This run uses the IHP SG13G2 PDK with a modified .lib file. The gates' delay, capacitance and power values were changed, so the results differ from those of the original IHP SG13G2. The other PDK files (.lef, .gds, wire RC) are unchanged.

==> src/rtl/uart_mem_pkg.sv <==
// Shared definitions for the byte-serial memory access protocol.
// Used by the host-side master and by the memory-side responder.
//   READ_CMD_DEFAULT / WRITE_CMD_DEFAULT : default command byte values
//   state_t                              : 3-bit FSM state encoding
//   CMD_IDX / ADDR_IDX / DATA_IDX        : position of each byte in a frame
package uart_mem_pkg;

  localparam logic [7:0] READ_CMD_DEFAULT  = 8'h00;
  localparam logic [7:0] WRITE_CMD_DEFAULT = 8'hFF;

  typedef enum logic [2:0] {
    IDLE    = 3'd0,
    TX_LOAD = 3'd1,
    TX_ACK  = 3'd2,
    TX_DONE = 3'd3,
    RX_WAIT = 3'd4,
    RESP    = 3'd5
  } state_t;

  localparam logic [1:0] CMD_IDX  = 2'd0;
  localparam logic [1:0] ADDR_IDX = 2'd1;
  localparam logic [1:0] DATA_IDX = 2'd2;

  // Index of the final byte in a frame: writes carry a data byte, reads stop at the address.
  function automatic logic [1:0] last_idx(input logic wr);
    return wr ? DATA_IDX : ADDR_IDX;
  endfunction

endpackage

==> src/rtl/uart_mem_master_rise_detect.sv <==
// Two-flop rising-edge detector.
//   clk   : system clock
//   rst_n : asynchronous active-low reset (clears history)
//   din   : level input
//   rise  : high for one cycle, one cycle after din goes 0 -> 1
module rise_detect (
  input  logic clk,
  input  logic rst_n,
  input  logic din,
  output logic rise
);

  logic [1:0] hist;

  always_ff @(posedge clk or negedge rst_n) begin
    if (!rst_n) hist <= 2'b00;
    else        hist <= {hist[0], din};
  end

  assign rise = (hist == 2'b01);

endmodule

==> src/rtl/uart_mem_master.sv <==
// Host-side initiator: converts a parallel read/write request into a UART
// byte sequence (CMD, ADDR[, DATA]) and, for reads, collects one response byte.
//   clk, rst_n                           : clock, async active-low reset
//   req_valid/req_ready/req_wr/req_addr/req_wdata : request handshake
//   rsp_valid/rsp_rdata/rsp_timeout       : one-cycle completion report
//   busy                                  : high whenever not IDLE
//   tx_ready/tx_start_trans/tx_buff       : UART transmitter interface
//   rx_ready/rx_data                      : UART receiver interface
//
// state   | meaning
// IDLE    | waiting for a request, req_ready high
// TX_LOAD | waiting for transmitter idle, then launch byte[idx]
// TX_ACK  | waiting for transmitter to drop tx_ready (byte taken)
// TX_DONE | waiting for transmitter idle again; next byte or finish
// RX_WAIT | waiting for the read response byte or timeout
// RESP    | rsp_valid pulse
module uart_mem_master
  import uart_mem_pkg::*;
#(
  parameter logic [7:0] READ_CMD       = READ_CMD_DEFAULT,
  parameter logic [7:0] WRITE_CMD      = WRITE_CMD_DEFAULT,
  parameter int         TIMEOUT_CYCLES = 1000000,
  parameter int         TIMEOUT_W      = 20
) (
  input  logic       clk,
  input  logic       rst_n,
  input  logic       req_valid,
  output logic       req_ready,
  input  logic       req_wr,
  input  logic [7:0] req_addr,
  input  logic [7:0] req_wdata,
  output logic       rsp_valid,
  output logic [7:0] rsp_rdata,
  output logic       rsp_timeout,
  output logic       busy,
  input  logic       tx_ready,
  output logic       tx_start_trans,
  output logic [7:0] tx_buff,
  input  logic       rx_ready,
  input  logic [7:0] rx_data
);

  localparam logic [TIMEOUT_W-1:0] TMO_LAST = TIMEOUT_W'(TIMEOUT_CYCLES - 1);

  state_t               state, state_nxt;
  logic                 wr_q;
  logic [7:0]           addr_q;
  logic [7:0]           wdata_q;
  logic [1:0]           idx;
  logic [1:0]           last;
  logic [TIMEOUT_W-1:0] tmo_cnt;
  logic                 rx_rise;
  logic                 tmo_hit;
  logic                 accept;
  logic [7:0]           byte_sel;

  rise_detect u_rx_rise (
    .clk   (clk),
    .rst_n (rst_n),
    .din   (rx_ready),
    .rise  (rx_rise)
  );

  assign accept  = req_valid && (state == IDLE);
  assign tmo_hit = (tmo_cnt == TMO_LAST);

  always_comb begin
    byte_sel = wdata_q;
    case (idx)
      CMD_IDX:  byte_sel = wr_q ? WRITE_CMD : READ_CMD;
      ADDR_IDX: byte_sel = addr_q;
      default:  byte_sel = wdata_q;
    endcase
  end

  // State register
  always_ff @(posedge clk or negedge rst_n) begin
    if (!rst_n) state <= IDLE;
    else        state <= state_nxt;
  end

  // Next-state logic
  always_comb begin
    state_nxt = state;
    case (state)
      IDLE:    if (accept) state_nxt = TX_LOAD;
      TX_LOAD: if (tx_ready) state_nxt = TX_ACK;
      TX_ACK:  if (!tx_ready) state_nxt = TX_DONE;
      TX_DONE: begin
        if (tx_ready) begin
          if (idx < last) state_nxt = TX_LOAD;
          else if (wr_q)  state_nxt = RESP;
          else            state_nxt = RX_WAIT;
        end
      end
      RX_WAIT: if (rx_rise || tmo_hit) state_nxt = RESP;
      RESP:    state_nxt = IDLE;
      default: state_nxt = IDLE;
    endcase
  end

  // Outputs decoded from state
  always_comb begin
    req_ready = (state == IDLE);
    busy      = (state != IDLE);
    rsp_valid = (state == RESP);
  end

  // Registered datapath: request latch, byte launch, response capture
  always_ff @(posedge clk or negedge rst_n) begin
    if (!rst_n) begin
      wr_q           <= 1'b0;
      addr_q         <= 8'h00;
      wdata_q        <= 8'h00;
      idx            <= 2'd0;
      last           <= 2'd0;
      tmo_cnt        <= '0;
      tx_start_trans <= 1'b0;
      tx_buff        <= 8'h00;
      rsp_rdata      <= 8'h00;
      rsp_timeout    <= 1'b0;
    end else begin
      tx_start_trans <= 1'b0;
      case (state)
        IDLE: begin
          if (accept) begin
            wr_q    <= req_wr;
            addr_q  <= req_addr;
            wdata_q <= req_wdata;
            idx     <= CMD_IDX;
            last    <= last_idx(req_wr);
          end
        end
        TX_LOAD: begin
          if (tx_ready) begin
            tx_buff        <= byte_sel;
            tx_start_trans <= 1'b1;
          end
        end
        TX_DONE: begin
          if (tx_ready) begin
            if (idx < last) idx <= idx + 2'd1;
            else if (wr_q)  rsp_timeout <= 1'b0;
            else            tmo_cnt <= '0;
          end
        end
        RX_WAIT: begin
          tmo_cnt <= tmo_cnt + TIMEOUT_W'(1);
          // A byte arriving on the timeout cycle still counts as a response.
          if (rx_rise) begin
            rsp_rdata   <= rx_data;
            rsp_timeout <= 1'b0;
          end else if (tmo_hit) begin
            rsp_rdata   <= 8'h00;
            rsp_timeout <= 1'b1;
          end
        end
        default: ;
      endcase
    end
  end

endmodule

==> config.mk <==
export PLATFORM = ihp-sg13g2
export DESIGN_NAME = uart_mem_master
export DESIGN_NICKNAME = d
export VERILOG_FILES = /design/src/rtl/uart_mem_pkg.sv /design/src/rtl/uart_mem_master_rise_detect.sv /design/src/rtl/uart_mem_master.sv
export SDC_FILE = /design/constraint.sdc
export NUM_CORES = 1
export LEC_CHECK = 0
export BUFFER_PORTS_ARGS = -buffer_cell sg13g2_buf_4
export CAP_MARGIN = 20
export CORE_UTILIZATION = 52
export CTS_BUF_LIST = sg13g2_buf_8
export DETAILED_ROUTE_END_ITERATION = 16
export LIB_FILES = /design/modified/sg13g2_stdcell_typ_1p20V_25C.lib
export PLACE_DENSITY = 0.79
export SLEW_MARGIN = 5
export SYNTH_ARGS = -nofsm -noshare
export SYNTH_HDL_FRONTEND = slang
export SYNTH_SLANG_ARGS = --single-unit
==> constraint.sdc <==
create_clock -name clk -period 1.45 [get_ports clk]
set_input_delay 0.29 -clock clk [delete_from_list [all_inputs] [get_ports clk]]
set_output_delay 0.29 -clock clk [all_outputs]
set_load 0.05 [all_outputs]
==> ihp-sg13g2_excerpts/config.mk <==
# Excerpt of ihp-sg13g2/config.mk
# The design's config.mk overrides what is set with ?=.
export DONT_USE_CELLS += \
sg13g2_lgcp_1 \
sg13g2_sighold \
sg13g2_slgcp_1 \
sg13g2_dfrbp_2
export IO_PLACER_V ?= Metal2
export IO_PLACER_H ?= Metal3
export MIN_ROUTING_LAYER    ?= Metal2
export MAX_ROUTING_LAYER    ?= Metal5
==> ihp-sg13g2_excerpts/tech.lef <==
# Excerpt of ihp-sg13g2/lef/sg13g2_tech.lef
LAYER Metal1
  TYPE ROUTING ;
  DIRECTION HORIZONTAL ;
  PITCH 0.42 ;
  WIDTH 0.16 ;
END Metal1
LAYER Metal2
  TYPE ROUTING ;
  DIRECTION VERTICAL ;
  PITCH 0.48 ;
  WIDTH 0.20 ;
END Metal2
LAYER Metal3
  TYPE ROUTING ;
  DIRECTION HORIZONTAL ;
  PITCH 0.42 ;
  WIDTH 0.20 ;
END Metal3
LAYER Metal4
  TYPE ROUTING ;
  DIRECTION VERTICAL ;
  PITCH 0.48 ;
  WIDTH 0.20 ;
END Metal4
LAYER Metal5
  TYPE ROUTING ;
  DIRECTION HORIZONTAL ;
  PITCH 0.42 ;
  WIDTH 0.20 ;
END Metal5
# Excerpt of ihp-sg13g2/lef/sg13g2_stdcell.lef
SITE CoreSite
  CLASS CORE ;
  SIZE 0.48 BY 3.78 ;
END CoreSite
==> ihp-sg13g2_excerpts/setRC.tcl <==
# Excerpt of ihp-sg13g2/setRC.tcl
# Resistance in kohm and capacitance in pF, per um of wire. Final timing uses extracted values instead.
set_layer_rc -layer Metal2 -resistance 2.53519E-03 -capacitance 1.69121E-04
set_layer_rc -layer Metal3 -resistance 1.54329E-03 -capacitance 1.82832E-04
set_layer_rc -layer Metal4 -resistance 6.31424E-04 -capacitance 1.66454E-04
set_layer_rc -layer Metal5 -resistance 6.84051E-04 -capacitance 8.57431E-05
set_wire_rc -signal -resistance 2.07259E-03 -capacitance 1.73072E-04
set_wire_rc -clock -resistance 2.48603E-03 -capacitance 1.44812E-04
==> ihp-sg13g2_excerpts/modified/cells.lib <==
/* modified .lib: these are not the original PDK's values */
/* Excerpt of the modified library that the flow read. It holds, for a selection of cell families,
   the type with the most total area after synthesis of run 1. It also covers part of the worst
   setup path after layout of run 1. Some of that path's arcs have their delay table, with only the
   index points near the path's slews and loads. The other tables are samples, cut to their first
   index points. Other cells, attributes and tables are omitted. */
/* /design/modified/sg13g2_stdcell_typ_1p20V_25C.lib (modified) */
library (sg13g2_stdcell_typ_1p20V_25C) {
  delay_model : table_lookup;
  capacitive_load_unit (1,pf);
  leakage_power_unit : "1pW";
  time_unit : "1ns";
  voltage_unit : "1V";
  nom_voltage : 1.2;
  power_lut_template (POWER_7x7ds1) {
    variable_1 : input_transition_time;
    variable_2 : total_output_net_capacitance;
  }
  lu_table_template (TIMING_DELAY_7x7ds1) {
    variable_1 : input_net_transition;
    variable_2 : total_output_net_capacitance;
  }
  power_lut_template (passive_POWER_7x1ds1) {
    variable_1 : input_transition_time;
  }
  cell (sg13g2_a21oi_1) {
    area : 9.072;
    cell_leakage_power : 240.402;
    pin (Y) {
      direction : "output";
      function : "!((A1*A2)+B1)";
      timing () {
        related_pin : "A1";
        timing_sense : negative_unate;
        timing_type : combinational;
        cell_fall (TIMING_DELAY_7x7ds1) {
          index_1 ("0.0186, 0.0966, 0.174");
          index_2 ("0.001, 0.0234");
          values ( \
            "0.0477795, 0.162475", \
            "0.0830454, 0.213307", \
            "0.105108, 0.258016" \
          );
        }
      }
    }
    pin (A1) {
      direction : "input";
      capacitance : 0.002381;
      rise_capacitance : 0.00235888;
      fall_capacitance : 0.00240312;
    }
    pin (A2) {
      direction : "input";
      capacitance : 0.0024091;
      rise_capacitance : 0.0024457;
      fall_capacitance : 0.0023725;
    }
    pin (B1) {
      direction : "input";
      capacitance : 0.00227385;
      rise_capacitance : 0.00232955;
      fall_capacitance : 0.00221815;
    }
  }
  cell (sg13g2_and2_1) {
    area : 9.072;
    cell_leakage_power : 240.818;
    pin (X) {
      direction : "output";
      function : "(A*B)";
    }
    pin (A) {
      direction : "input";
      capacitance : 0.00213575;
      rise_capacitance : 0.00213727;
      fall_capacitance : 0.00213422;
    }
    pin (B) {
      direction : "input";
      capacitance : 0.00213034;
      rise_capacitance : 0.00217518;
      fall_capacitance : 0.0020855;
    }
  }
  cell (sg13g2_and4_1) {
    area : 14.5152;
    pin (X) {
      direction : "output";
      function : "(A*B*C*D)";
      timing () {
        related_pin : "A";
        timing_sense : positive_unate;
        timing_type : combinational;
        cell_rise (TIMING_DELAY_7x7ds1) {
          index_1 ("0.0186, 0.0966, 0.174");
          index_2 ("0.001, 0.0234, 0.039");
          values ( \
            "0.180915, 0.312673, 0.385127", \
            "0.228737, 0.361587, 0.433911", \
            "0.267796, 0.402103, 0.474909" \
          );
        }
      }
    }
    pin (A) {
      direction : "input";
      capacitance : 0.00199061;
      rise_capacitance : 0.00197938;
      fall_capacitance : 0.00200184;
    }
    pin (B) {
      direction : "input";
      capacitance : 0.00209646;
      rise_capacitance : 0.00212542;
      fall_capacitance : 0.0020675;
    }
    pin (C) {
      direction : "input";
      capacitance : 0.0020926;
      rise_capacitance : 0.00212937;
      fall_capacitance : 0.00205582;
    }
    pin (D) {
      direction : "input";
      capacitance : 0.00209929;
      rise_capacitance : 0.00214399;
      fall_capacitance : 0.00205457;
    }
  }
  cell (sg13g2_and4_2) {
    area : 16.3296;
    pin (X) {
      direction : "output";
      function : "(A*B*C*D)";
      timing () {
        related_pin : "A";
        timing_sense : positive_unate;
        timing_type : combinational;
        cell_rise (TIMING_DELAY_7x7ds1) {
          index_1 ("0.0186, 0.0966");
          index_2 ("0.001, 0.0468, 0.078");
          values ( \
            "0.226209, 0.384425, 0.459526", \
            "0.277019, 0.435582, 0.511164" \
          );
        }
      }
    }
    pin (A) {
      direction : "input";
      capacitance : 0.00199388;
      rise_capacitance : 0.00198656;
      fall_capacitance : 0.00200122;
    }
    pin (B) {
      direction : "input";
      capacitance : 0.00209377;
      rise_capacitance : 0.00212664;
      fall_capacitance : 0.0020609;
    }
    pin (C) {
      direction : "input";
      capacitance : 0.00209193;
      rise_capacitance : 0.00213258;
      fall_capacitance : 0.00205127;
    }
    pin (D) {
      direction : "input";
      capacitance : 0.00209756;
      rise_capacitance : 0.00214612;
      fall_capacitance : 0.002049;
    }
  }
  cell (sg13g2_buf_1) {
    area : 7.2576;
    cell_leakage_power : 269.173;
    pin (X) {
      direction : "output";
      function : "A";
      timing () {
        related_pin : "A";
        timing_sense : positive_unate;
        timing_type : combinational;
        cell_rise (TIMING_DELAY_7x7ds1) {
          index_1 ("0.0186, 0.0966");
          index_2 ("0.001, 0.0234");
          values ( \
            "0.0492039, 0.114162", \
            "0.0821446, 0.147736" \
          );
        }
      }
    }
    pin (A) {
      direction : "input";
      capacitance : 0.00178808;
      rise_capacitance : 0.00181126;
      fall_capacitance : 0.0017649;
    }
  }
  cell (sg13g2_dfrbpq_1) {
    area : 48.9888;
    cell_leakage_power : 735.143;
    pin (Q) {
      direction : "output";
      function : "IQ";
    }
    pin (CLK) {
      direction : "input";
      capacitance : 0.00268659;
      rise_capacitance : 0.00288027;
      fall_capacitance : 0.00246063;
      internal_power () {
        rise_power (passive_POWER_7x1ds1) {
          index_1 ("0.0186, 0.0966, 0.174");
          values ( \
            "0.00950025, 0.00916803, 0.00919073" \
          );
        }
      }
    }
    pin (D) {
      direction : "input";
      capacitance : 0.00137703;
      rise_capacitance : 0.00136724;
      fall_capacitance : 0.00138683;
    }
    pin (RESET_B) {
      direction : "input";
      capacitance : 0.00493406;
      rise_capacitance : 0.00494369;
      fall_capacitance : 0.00492603;
    }
    ff (IQ,IQN) {
      clear : "RESET_B'";
      clocked_on : "CLK";
      next_state : "D";
    }
  }
  cell (sg13g2_dfrbpq_2) {
    area : 50.8032;
    pin (Q) {
      direction : "output";
      function : "IQ";
      timing () {
        related_pin : "CLK";
        timing_sense : non_unate;
        timing_type : rising_edge;
        cell_rise (TIMING_DELAY_7x7ds1) {
          index_1 ("0.0186, 0.0966");
          index_2 ("0.001, 0.0468, 0.078");
          values ( \
            "0.251219, 0.358868, 0.424206", \
            "0.307542, 0.415177, 0.480467" \
          );
        }
      }
    }
    pin (CLK) {
      direction : "input";
      capacitance : 0.00269569;
      rise_capacitance : 0.0028897;
      fall_capacitance : 0.00246934;
    }
    pin (D) {
      direction : "input";
      capacitance : 0.00138058;
      rise_capacitance : 0.00137093;
      fall_capacitance : 0.00139024;
    }
    pin (RESET_B) {
      direction : "input";
      capacitance : 0.0049768;
      rise_capacitance : 0.00498685;
      fall_capacitance : 0.00496843;
    }
    ff (IQ,IQN) {
      clear : "RESET_B'";
      clocked_on : "CLK";
      next_state : "D";
    }
  }
  cell (sg13g2_inv_1) {
    area : 5.4432;
    cell_leakage_power : 86.3144;
    pin (Y) {
      direction : "output";
      function : "!(A)";
      timing () {
        related_pin : "A";
        timing_sense : negative_unate;
        timing_type : combinational;
        cell_rise (TIMING_DELAY_7x7ds1) {
          index_1 ("0.0186, 0.0966");
          index_2 ("0.001, 0.0234");
          values ( \
            "0.0312583, 0.129043", \
            "0.0605468, 0.193616" \
          );
        }
      }
    }
    pin (A) {
      direction : "input";
      capacitance : 0.0029248;
      rise_capacitance : 0.00297758;
      fall_capacitance : 0.00287202;
    }
  }
  cell (sg13g2_mux2_1) {
    area : 18.144;
    cell_leakage_power : 394.142;
    pin (X) {
      direction : "output";
      function : "(!S*A0)+(S*A1)";
      timing () {
        related_pin : "A0";
        timing_sense : positive_unate;
        timing_type : combinational;
        cell_rise (TIMING_DELAY_7x7ds1) {
          index_1 ("0.0186, 0.0966");
          index_2 ("0.001, 0.0234, 0.039");
          values ( \
            "0.111978, 0.212073, 0.27499", \
            "0.162314, 0.262881, 0.325934" \
          );
        }
      }
      internal_power () {
        related_pin : "S";
        rise_power (POWER_7x7ds1) {
          index_1 ("0.0186, 0.0966, 0.174");
          index_2 ("0.001, 0.0234, 0.039");
          values ( \
            "0.00762449, 0.00794419, 0.00796729", \
            "0.00754776, 0.00785125, 0.00790031", \
            "0.00752155, 0.00776557, 0.00781732" \
          );
        }
      }
    }
    pin (A0) {
      direction : "input";
      capacitance : 0.00258591;
      rise_capacitance : 0.0026254;
      fall_capacitance : 0.00254641;
    }
    pin (A1) {
      direction : "input";
      capacitance : 0.00268269;
      rise_capacitance : 0.00272202;
      fall_capacitance : 0.00264336;
    }
    pin (S) {
      direction : "input";
      capacitance : 0.00469679;
      rise_capacitance : 0.00473983;
      fall_capacitance : 0.00465375;
    }
  }
  cell (sg13g2_nand2_1) {
    area : 7.2576;
    cell_leakage_power : 153.554;
    pin (Y) {
      direction : "output";
      function : "!(A*B)";
      timing () {
        related_pin : "A";
        timing_sense : negative_unate;
        timing_type : combinational;
        cell_rise (TIMING_DELAY_7x7ds1) {
          index_1 ("0.0186, 0.0966");
          index_2 ("0.001, 0.0234");
          values ( \
            "0.0265801, 0.101627", \
            "0.0511356, 0.15153" \
          );
        }
      }
    }
    pin (A) {
      direction : "input";
      capacitance : 0.00303023;
      rise_capacitance : 0.00307402;
      fall_capacitance : 0.00298643;
    }
    pin (B) {
      direction : "input";
      capacitance : 0.00312703;
      rise_capacitance : 0.00325083;
      fall_capacitance : 0.00300321;
    }
  }
  cell (sg13g2_nor2_1) {
    area : 7.2576;
    cell_leakage_power : 218.089;
    pin (Y) {
      direction : "output";
      function : "!(A+B)";
      timing () {
        related_pin : "A";
        timing_sense : negative_unate;
        timing_type : combinational;
        cell_rise (TIMING_DELAY_7x7ds1) {
          index_1 ("0.0186, 0.0966");
          index_2 ("0.001, 0.0234");
          values ( \
            "0.0373336, 0.153896", \
            "0.0583934, 0.181596" \
          );
        }
      }
    }
    pin (A) {
      direction : "input";
      capacitance : 0.00352719;
      rise_capacitance : 0.00349413;
      fall_capacitance : 0.00356025;
    }
    pin (B) {
      direction : "input";
      capacitance : 0.00338611;
      rise_capacitance : 0.00347161;
      fall_capacitance : 0.00330059;
    }
  }
  cell (sg13g2_o21ai_1) {
    area : 9.072;
    cell_leakage_power : 205.157;
    pin (Y) {
      direction : "output";
      function : "!((A1+A2)*B1)";
      timing () {
        related_pin : "A1";
        timing_sense : negative_unate;
        timing_type : combinational;
        cell_rise (TIMING_DELAY_7x7ds1) {
          index_1 ("0.0186, 0.0966, 0.174");
          index_2 ("0.001, 0.0234");
          values ( \
            "0.0681783, 0.2281", \
            "0.0972553, 0.261153", \
            "0.116162, 0.28944" \
          );
        }
      }
      internal_power () {
        related_pin : "B1";
        rise_power (POWER_7x7ds1) {
          index_1 ("0.0186, 0.0966");
          index_2 ("0.001, 0.0234");
          values ( \
            "0.00182971, 0.00238457", \
            "0.00166401, 0.00212956" \
          );
        }
      }
    }
    pin (A1) {
      direction : "input";
      capacitance : 0.00306811;
      rise_capacitance : 0.0031524;
      fall_capacitance : 0.00298382;
    }
    pin (A2) {
      direction : "input";
      capacitance : 0.00303995;
      rise_capacitance : 0.00321006;
      fall_capacitance : 0.00286983;
    }
    pin (B1) {
      direction : "input";
      capacitance : 0.00292076;
      rise_capacitance : 0.00300265;
      fall_capacitance : 0.00283887;
    }
  }
  cell (sg13g2_or4_1) {
    area : 14.5152;
    cell_leakage_power : 165.065;
    pin (X) {
      direction : "output";
      function : "(A+B+C+D)";
      timing () {
        related_pin : "A";
        timing_sense : positive_unate;
        timing_type : combinational;
        cell_rise (TIMING_DELAY_7x7ds1) {
          index_1 ("0.0186, 0.0966, 0.174");
          index_2 ("0.001, 0.0234");
          values ( \
            "0.086464, 0.175604", \
            "0.141606, 0.230551", \
            "0.179711, 0.270236" \
          );
        }
      }
    }
    pin (A) {
      direction : "input";
      capacitance : 0.00207028;
      rise_capacitance : 0.00208082;
      fall_capacitance : 0.00205974;
    }
    pin (B) {
      direction : "input";
      capacitance : 0.00199772;
      rise_capacitance : 0.0020258;
      fall_capacitance : 0.00196965;
    }
    pin (C) {
      direction : "input";
      capacitance : 0.00197151;
      rise_capacitance : 0.0020123;
      fall_capacitance : 0.00193074;
    }
    pin (D) {
      direction : "input";
      capacitance : 0.00190583;
      rise_capacitance : 0.00198926;
      fall_capacitance : 0.00182241;
    }
  }
  cell (sg13g2_xnor2_1) {
    area : 14.5152;
    cell_leakage_power : 484.97;
    pin (Y) {
      direction : "output";
      function : "!(A^B)";
      timing () {
        related_pin : "A";
        timing_sense : non_unate;
        timing_type : combinational;
        cell_rise (TIMING_DELAY_7x7ds1) {
          index_1 ("0.0186, 0.0966");
          index_2 ("0.001, 0.0234, 0.039");
          values ( \
            "0.0456927, 0.156589, 0.232131", \
            "0.0688278, 0.18361, 0.259458" \
          );
        }
      }
    }
    pin (A) {
      direction : "input";
      capacitance : 0.00573423;
      rise_capacitance : 0.00576808;
      fall_capacitance : 0.00570037;
    }
    pin (B) {
      direction : "input";
      capacitance : 0.00519008;
      rise_capacitance : 0.0052118;
      fall_capacitance : 0.00516835;
    }
  }
}
(results with the modified .lib)
==> Cells and area after synthesis of run 1, for the excerpt's cell types <==
{ "synth_cells_by_type": {"columns": ["cell", "n", "total_area_um2"], "rows": [
  ["dfrbpq_1", 63, 3086.3],
  ["o21ai_1", 37, 335.7],
  ["mux2_1", 18, 326.6],
  ["a21oi_1", 31, 281.2],
  ["nand2_1", 35, 254.0],
  ["nor2_1", 18, 130.6],
  ["and2_1", 12, 108.9],
  ["buf_1", 15, 108.9],
  ["inv_1", 18, 98.0],
  ["and4_1", 4, 58.1],
  ["or4_1", 2, 29.0],
  ["xnor2_1", 1, 14.5],
  ["other types (14)", 68, 740.2],
  ["all cells", 322, 5571.9]
]} }

==> Cell delays on the worst setup path of the routed design of run 1 <==
Loads are pin plus wire capacitance. Wire resistance can move a delay away from a plain table lookup.
{ "layout_path_start": {"path_kind": "reg2reg", "launch_clock_arrival_ns": 0.2016} }
{ "layout_path_arcs": {"columns": ["cell", "arc", "edge_in_out", "input_wire_delay_ns", "in_slew_ns", "load_pF", "cell_delay_ns"], "rows": [
  ["dfrbpq_2", "CLK to Q", "rise to rise", 0.0000, 0.0254, 0.0065, 0.2690],
  ["and4_1", "D to X", "rise to rise", 0.0001, 0.0430, 0.0057, 0.2638],
  ["and4_2", "A to X", "rise to rise", 0.0000, 0.0764, 0.0152, 0.3130],
  ["and4_1", "A to X", "rise to rise", 0.0001, 0.1018, 0.0092, 0.2798],
  ["a21o_1", "A1 to X", "rise to rise", 0.0001, 0.0969, 0.0028, 0.1482],
  ["a21oi_1", "A1 to Y", "rise to fall", 0.0000, 0.0350, 0.0021, 0.0609]
]} }
{ "layout_capture": {"arrival_time_ns": 1.5367, "t_required_ns": 1.4680, "setup_slack_ns": -0.0687} }

(results with the modified .lib)
==> results_dict.tcl, run 1 <==
set metrics [dict create \
    outcome "finished with violations" \
    violations "fanout limit, setup timing" \
    synth_warnings 1 \
    fin_cells 458 \
    num_tap_cells 0 \
    vdd_drop_max_mv 11.9 \
    path_class "reg2reg" \
    antenna_found_initial 0 \
    die_w_um 139 \
    wire_per_inst_um 23.3 \
    cts-root-buf "buf_8" \
    core.rowCount 27 \
    hold_path.class "in2reg" \
    dp.cells 415 \
    finalSetupViolations 11 \
    ys_seq_elements 63 \
    r2r-end "tmo_cnt[19]" \
    synth.net_count 352 \
    syn_avg_cell_area_um2 17.3 \
    wirelength_um 10700 \
    die_y_um 139 \
    finClkSkew_ps 4.08 \
    whs_ps 191 \
    grt_max_degree 17 \
    worstSetupEndpoint "tmo_cnt[19]" \
    synth_area_um2 5570 \
    drt_iter0_drc 119 \
    track_usage_pct 7.94 \
    power_density_nw_per_um2 913 \
    place_congestion 0.483 \
    p_leak_uw 0.429 \
    hpwl_um 8110 \
    yosysSeqAreaShare_pct 55.4 \
    yosys.area.top_type_share_pct 55.4 \
    critPathCaptureType "flip-flop" \
    holdBufCountCts 0 \
    maxCapViolCount 0 \
    cts_tree "done" \
    ys_top_cells_by_area "dfrbpq_1, o21ai_1, mux2_1" \
    rsz0062_at_grt "true" \
    slew_viol_final 0 \
    nets 478 \
    dpl_worst_slack_ps -77.3 \
    grt_pass1_wl_um 17100 \
    r2r_cells 5 \
    timing.critical_path.from "tmo_cnt[9]" \
    coreArea_um2 10500 \
    ys_types 26 \
    fmax_ghz 0.658 \
    grt_pass1_vias 2735 \
    drive_gt1_share_pct 21.4 \
    drt-metal2-wl_um 6090 \
    port-buffer-count 50 \
    first_pass_iters 4 \
    cp_max_fo 5 \
    worstPathArrival_ps 1540 \
    vias_per_cell 5.77 \
    antenna_cells 0 \
    r2r-start "tmo_cnt[9]" \
    fin_total_pwr_uw 6640 \
    crit_required_ps 1470 \
    area_growth_pct 30.6 \
    wl_metal3_um 4460 \
    initial_core_util_pct 52.9 \
    die_area_um2 19200 \
    worstMarginPinSlew_ps 227 \
    relSlewSlack_pct 90.9 \
    via_count 2644 \
    drv_fanout 1 \
    ios 51 \
    worst_setup_path_start_kind "flip-flop" \
    wl_metal4_um 133 \
    grt-ovfl-total 0 \
    setup_ws_ps -68.7 \
    synthCells 322 \
    drc 0 \
    post-route-min-period_ps 1520 \
    htreeDepth 4 \
    cts_buffers 17 \
    synthTopCellsByCount "dfrbpq_1, o21ai_1, nand2_1" \
    r2r_slack_ps -70 \
    synth_most_common_cell "dfrbpq_1" \
    hold_start "rx_ready" \
    clockBufferDepth 2 \
    fin_crit_sh_pct 105 \
    synth_flop_cell "dfrbpq_1" \
    yosysTopAreaCell "dfrbpq_1" \
    insertion_delay_ps 200 \
    ant_nets 0 \
    path_clk_slew_ps 30 \
    cts.sinks 63 \
    hold_violations 0 \
]
-- worst min path at each step --
stage	cells past startpoint	end	slack, ps
5_1_grt	1	u_rx_rise.hist[0]	170
4_1_cts	1	u_rx_rise.hist[0]	180
2_1_floorplan	0	u_rx_rise.hist[1]	290
3_3_place_gp	0	u_rx_rise.hist[1]	300
6_report	1	u_rx_rise.hist[0]	190
3_5_place_dp	0	u_rx_rise.hist[1]	320
-- power breakdown --
part / switching [uW] / internal (uW)
sequential: 252 / 2880
combinational: 1200 / 956
clock: 480 / 873
-- cells by family after synthesis --
logic type	Yosys count	share of synthesized area [%]
compound gates	87	15.3
xor+xnor	2	0.521
buf+inv	39	4.79
flops	63	55.4
mux	18	5.86
simple gates	113	18.1
-- repair_timing --
action,4_1_cts,5_1_grt
setup endpoints to repair,18,42
gates resized for setup,9,13
setup buffers,6,11
pin swaps,12,12
-- worst max-delay path, cell delays in order, from the launching register on --
cell	delay [ps]
dfrbpq_2	270
and4_1	260
and4_2	310
and4_1	280
a21o_1	150
a21oi_1	60
-- cell type report --
type / instances / area (um2)
multi-input combinational: 220 / 2240
sequential: 63 / 3100
clock inverter: 12 / 65.3
inverter: 18 / 102
timing repair buffer: 128 / 1370
clock buffer: 17 / 401
fill: 486 / 3260
-- layout by cell type (no fill, tap or decap) --
cell      count
dfrbpq_2      5
nand2b_1      4
buf_1        63
mux2_1       18
a21o_1       15
and2_1        9
and4_1        3
nor2_1       17
or4_1         2
buf_4        52
o21ai_1      37
and4_2        1
a22oi_1       3
nand3_1      16
buf_2        10
inv_2         2
nor4_2        1
nor3_2        1
a21oi_1      31
nor2_2        1
xnor2_1       1
nor2b_1       6
and3_1        7
nor3_1        2
xor2_1        1
nand2_1      34
buf_8        20
nand2_2       2
a221oi_1      1
inv_1        28
and2_2        3
dfrbpq_1     58
nand4_1       4
-- layer usage --
metal   GRT usage (%)  part of all wire [%]  vias up
Metal1              -                     -     1425
Metal2           21.5                    57     1189
Metal3           11.6                    42       30
Metal4              0                   1.2        0
Metal5              0                     0        -
-- stage by stage --
step                instance area, um2  utilization, %  TNS, ps
floorplan                         5590               -    -20.3
global placement                  6620            62.9    -17.8
detailed placement                6620            62.9     -518
CTS                               7190            68.2     -146
global route                      7280            69.1    -1580
finish                            7280            69.1     -304
-- registers in the layout, summed over array words and instances, names as in the netlist, 3 cells and up --
register and cells:
tx_buff 8, rsp_rdata 8, wdata_q 8, addr_q 8, state 3, tmo_cnt 20
Note: power is estimated with default switching activity, not from simulation.
==> inputs of run 2 (changes only) <==
- CORE_ASPECT_RATIO: unset -> 0.5
- SYNTH_HIERARCHICAL: unset -> 1
(results with the modified .lib)
==> run 2 against run 1 <==
  * The flow finishes with violations (fanout limit)
  * First-iteration DRC count rose by 71%
  * Power increased by 2.1%
  * Sequential cell count unchanged
  * Fmax is 10% higher
  * Global-route usage is 0.41 points lower
  * Highest routed layer unchanged
  * Critical endpoint unchanged
  * Combinational power is essentially flat
  * Worst setup slack better by 140 ps
==> results_dict.tcl, run 2 <==
set metrics [dict create \
    hpwl_um 7330 \
    ys_top_cells_by_area "dfrbpq_1, mux2_1, o21ai_1" \
    top_register "tmo_cnt" \
    largest_reg_flops 20 \
    initial_core_util_pct 54.7 \
    die_area_um2 18900 \
    globalRoutemetal3Util_pct 11.0 \
    finClkSkew_ps 4.45 \
    area_growth_pct 31.4 \
    synth_xor_area_share_pct 4.11 \
    setup_ws_ps 73.6 \
    r2r_cells 5 \
    cts.sinks 63 \
    drc 0 \
    first_pass_iters 4 \
    synthSimpleGateAreaFrac_pct 16.3 \
    grt_max_degree 17 \
    coreArea_um2 9700 \
    r2r-end "tmo_cnt[19]" \
    grt-ovfl-total 0 \
    register_area_um2 3110 \
    worstMarginPinSlew_ps 285 \
    yosysTopAreaCell "dfrbpq_1" \
    rsz0062_at_grt "true" \
    hold_start "rx_ready" \
    synth_compound_area_share_pct 8.66 \
    relSlewSlack_pct 88.6 \
    post-route-min-period_ps 1380 \
    dpl_worst_slack_ps 1.13 \
    path_clk_slew_ps 30 \
    crit_required_ps 1460 \
    critPathCaptureType "flip-flop" \
    top_usage_layer "Metal2" \
    core.rowCount 18 \
    p_leak_uw 0.379 \
    hold_path_depth 1 \
    synthTopCellsByCount "dfrbpq_1, nand2_1, mux2_1, nor2_1, o21ai_1" \
    cts_tree "done" \
    drv_fanout 1 \
    drive_gt1_share_pct 24.3 \
    ant_nets 0 \
    synth_most_common_cell "dfrbpq_1" \
    grt_pass1_vias 2497 \
    num_tap_cells 0 \
    insertion_delay_ps 200 \
    hold_violations 0 \
    finalSetupViolations 0 \
    totalNegativeSetupSlack_ps 0 \
    grt_pass1_wl_um 16000 \
    track_usage_pct 7.53 \
    multi_input_area_um2 2050 \
    worstPathArrival_ps 1380 \
    cts-root-buf "buf_8" \
    synth_warnings 4 \
    drt_iter0_drc 203 \
    synth_flop_cell "dfrbpq_1" \
    slew_viol_final 0 \
    cts_buffers 17 \
    yosysSeqAreaShare_pct 58.2 \
    min_to "u_rx_rise/hist[0]" \
    fmax_ghz 0.727 \
    cp_max_fo 5 \
    syn_avg_cell_area_um2 18.7 \
    path_class "reg2reg" \
    via_count 2452 \
    ys_types 29 \
    synth_comb_area_leader "simple AND/OR/NAND/NOR gates" \
    muxShareOfSynthArea_pct 8.89 \
    violations "fanout limit" \
    holdBufCountCts 0 \
    grt_use_metal4_pct 0.149 \
    maxCapViolCount 0 \
    power_density_nw_per_um2 973 \
    outcome "finished with violations" \
    fin_crit_sh_pct 94.9 \
    clockBufferDepth 2 \
    place_congestion 0.513 \
    htreeDepth 4 \
    synthCells 283 \
    hold_path.class "in2reg" \
    synth.net_count 313 \
    yosys.area.top_type_share_pct 58.2 \
    worst_setup_path_start_kind "flip-flop" \
    final_common_cell "dfrbpq_1" \
    ios 51 \
    r2r-start "tmo_cnt[2]" \
    die_w_um 178 \
    antenna_found_initial 0 \
    r2r_slack_ps 70 \
    nets 433 \
    fill_cells 413 \
    port-buffer-count 50 \
    antenna_cells 0 \
    vdd_drop_max_mv 12.5 \
    ys_seq_elements 63 \
    wire_per_inst_um 23.9 \
    wirelength_um 9960 \
    vias_per_cell 5.89 \
    die_y_um 106 \
    grt.metal2_usage_pct 20.2 \
    layout_common_cells "dfrbpq_1, buf_4, buf_1" \
    synth_area_um2 5300 \
]
[run 2: changes by cell type after synthesis, moves of 5 or more]
cell     previous run  this run
and2_1             12         1
nand3_1            16         7
a21o_1             15         2
buf_1              15        10
a21oi_1            31        17
o21ai_1            37        26
mux2_1             18        26
and3_1              7         1
nand2_1            35        27
nor4_1              0         8
nor2_1             18        26
xnor2_1             1        12
buf_2               5         0
[run 2: stage by stage]
step | hold WS, ps | total power (uW) | std cells | cell area, um2 | util [%]
3_3_place_gp | 303 | 5220 | 368 | 6290 | 64.9
2_1_floorplan | 296 | 4550 | 283 | 5320 | -
5_1_grt | 163 | 7150 | 416 | 6970 | 71.9
6_report | 191 | 6780 | 416 | 6970 | 71.9
3_5_place_dp | 304 | 5310 | 368 | 6290 | 64.9
4_1_cts | 179 | 6710 | 401 | 6790 | 70.0
[run 2: where the power goes]
part,switching [uW],internal (uW)
Sequential,315,2970
Combinational,1190,949
Clock,488,879
Total,1990,4790
[run 2: worst max-delay path by stage]
stage	start	end	cells past startpoint
4_1_cts	last[0]	idx[0]	5
2_1_floorplan	tmo_cnt[2]	tmo_cnt[18]	6
6_report	tmo_cnt[2]	tmo_cnt[19]	5
5_1_grt	tmo_cnt[2]	tmo_cnt[19]	5
3_3_place_gp	last[1]	idx[0]	5
3_5_place_dp	tmo_cnt[2]	rsp_rdata[0]	7
[run 2: metal layers]
layer	share of wire (%)	wire length (um)
Metal2	56	5540
Metal3	41	4050
Metal4	3.6	358
Metal5	0	0
[run 2: cell type report]
type	instances	share of cell area, %
Timing Repair Buffer	112	17.4
Clock inverter	15	1.17
Inverter	22	1.74
Clock buffer	17	5.75
Sequential cell	63	44.6
Multi-Input combinational cell	187	29.4
[run 2: cells by family after synthesis]
logic type,after synthesis
buffers and inverters,33
DFF,63
muxes,26
and+or+nand+nor,98
AOI/OAI and AO/OA,48
xor gates and xnor gates,15
[run 2: what timing repair did]
action	CTS	global route
pin swaps	0	12
gates resized for setup	1	21
endpoints found under the setup margin	4	27
setup buffers	1	15
gates cloned	0	0
[run 2: worst max-delay path, stage by stage (launching register included)]
cell      delay (ps)
dfrbpq_2         310
nand4_1          140
or2_1            200
nor4_1           250
nand3b_1         160
a21oi_1          110
==> inputs of run 3 (changes only) <==
- BUFFER_PORTS_ARGS: -buffer_cell sg13g2_buf_4 -> -buffer_cell sg13g2_buf_2
(results with the modified .lib)
==> run 3 against run 2 <==
  * The flow still finishes with violations (fanout limit)
  * Clock skew grew 4.1 ps
  * Worst setup slack got worse by 37 ps
  * Die area unchanged
  * Sequential cell count unchanged
  * Sequential power barely moved
  * Clock-buffer cell count unchanged
  * Power is 2.5% lower
  * Fmax down 2.6%
  * First-iteration DRC count down 29%
  * Worst hold slack improved by 1.2 ps
  * Critical endpoint is now tmo_cnt[18]
  * Highest routed layer is now Metal5
==> results_dict.tcl, run 3 (same netlist as run 2, synthesis figures left out) <==
set metrics [dict create \
    outcome "finished with violations" \
    violations "fanout limit" \
    top_register "tmo_cnt" \
    fill_cells 433 \
    port-buffer-count 50 \
    worstPathArrival_ps 1430 \
    num_tap_cells 0 \
    totalNegativeSetupSlack_ps 0 \
    largest_reg_flops 20 \
    core.rowCount 18 \
    vias_per_cell 5.79 \
    worst_setup_path_start_kind "flip-flop" \
    die_area_um2 18900 \
    ios 51 \
    path_class "reg2reg" \
    wire_per_inst_um 24.2 \
    grt-ovfl-total 0 \
    hpwl_um 7420 \
    grt_pass1_vias 2457 \
    worstMarginPinSlew_ps 260 \
    fmax_ghz 0.708 \
    finalSetupViolations 0 \
    crit_required_ps 1460 \
    postPlaceCellArea_um2 6020 \
    drv_fanout 1 \
    dp.cells 368 \
    relSlewSlack_pct 89.6 \
    dpl_worst_slack_ps 4.68 \
    power_density_nw_per_um2 993 \
    rsz0062_at_grt "true" \
    area_growth_pct 25.6 \
    cts-root-buf "buf_8" \
    r2r_cells 6 \
    hold_path.class "in2reg" \
    antenna_cells 0 \
    ant_nets 0 \
    first_pass_iters 4 \
    fin_crit_sh_pct 97.5 \
    cts.sinks 63 \
    r2r-start "tmo_cnt[4]" \
    die_y_um 106 \
    antenna_found_initial 0 \
    min_to "u_rx_rise/hist[0]" \
    hold_start "rx_ready" \
    initial_core_util_pct 54.7 \
    maxCapViolCount 0 \
    critPathCaptureType "flip-flop" \
    track_usage_pct 7.46 \
    post-route-min-period_ps 1410 \
    final_common_cell "buf_2" \
    coreArea_um2 9700 \
    wirelength_um 9970 \
    hold_violations 0 \
    die_w_um 178 \
    grt_pass1_wl_um 15700 \
    r2r-end "tmo_cnt[18]" \
    fin_total_pwr_uw 6610 \
    holdBufCountCts 0 \
    via_count 2387 \
    finClkSkew_ps 8.53 \
    hold_path_depth 1 \
    cp_max_fo 4 \
    place_congestion 0.517 \
    design_area_um2 6660 \
    multi_input_area_um2 2040 \
    fin_cells 412 \
    layout_common_cells "buf_2, dfrbpq_1, buf_1" \
    htreeDepth 4 \
    grt_max_degree 17 \
    r2r_slack_ps 40 \
    drc 0 \
    slew_viol_final 0 \
    nets 429 \
    path_clk_slew_ps 30 \
    setup_ws_ps 37.0 \
    insertion_delay_ps 200 \
    p_leak_uw 0.388 \
    drt_iter0_drc 144 \
    vdd_drop_max_mv 13.1 \
    register_area_um2 3100 \
    clockBufferDepth 2 \
    drive_gt1_share_pct 23.1 \
    cts_buffers 17 \
    cts_tree "done" \
]
[run 3: changes by cell type in the layout (fill, tap and decap cells not counted)]
cell,change
nor4_2,-1
buf_4,-49
nand2_1,-1
dfrbpq_1,+3
nand2_2,+1
nor4_1,+1
buf_2,+45
dfrbpq_2,-3
a21oi_2,+1
a21oi_1,-1
[run 3: per-stage QoR]
step                utilization, %  hold slack (ps)
global route                  68.7              158
floorplan                        -              296
finish                        68.7              192
detailed placement            62.1              307
global placement              62.1              305
CTS                           67.2              181
[run 3: worst max path at each step]
stage	start	cells after the start	to	slack (ps)
finish	tmo_cnt[4]	6	tmo_cnt[18]	40
global route	last[0]	5	idx[0]	-30
CTS	last[0]	5	idx[0]	5
detailed placement	tmo_cnt[17]	6	rsp_rdata[5]	5
global placement	idx[0]	5	idx[0]	80
floorplan	tmo_cnt[2]	6	tmo_cnt[18]	-10
[run 3: routing by layer]
metal | vias to the layer above | wire length, um | GRT usage [%]
Metal5 | - | 15 | 0
Metal4 | 4 | 93 | 0
Metal3 | 27 | 3980 | 11.2
Metal2 | 1093 | 5880 | 19.7
Metal1 | 1263 | - | -
[run 3: report_power, final]
| group | switching, uW | total [uW] | internal, uW |
|---|---|---|---|
| Combinational | 1160 | 1970 | 809 |
| Sequential | 310 | 3270 | 2960 |
| Clock | 492 | 1370 | 879 |
[run 3: area by class of cell]
class / count / area share (%)
Clock buffer: 17 / 6.02
Inverter: 22 / 1.83
Timing Repair Buffer: 108 / 13.7
Clock inverter: 15 / 1.23
Sequential cell: 63 / 46.6
Multi-Input combinational cell: 187 / 30.7
[run 3: critical path, stage by stage, from the launching register on]
cell and delay, ps:
dfrbpq_2 300, nand4_1 160, or2_1 210, or4_1 260, buf_2 100, o21ai_1 120
a21oi_2 80
[run 3: repair_timing]
action / 4_1_cts / 5_1_grt
pin swaps: 2 / 13
setup endpoints to repair: 3 / 41
gates resized for setup: 3 / 16
setup buffers: 1 / 11
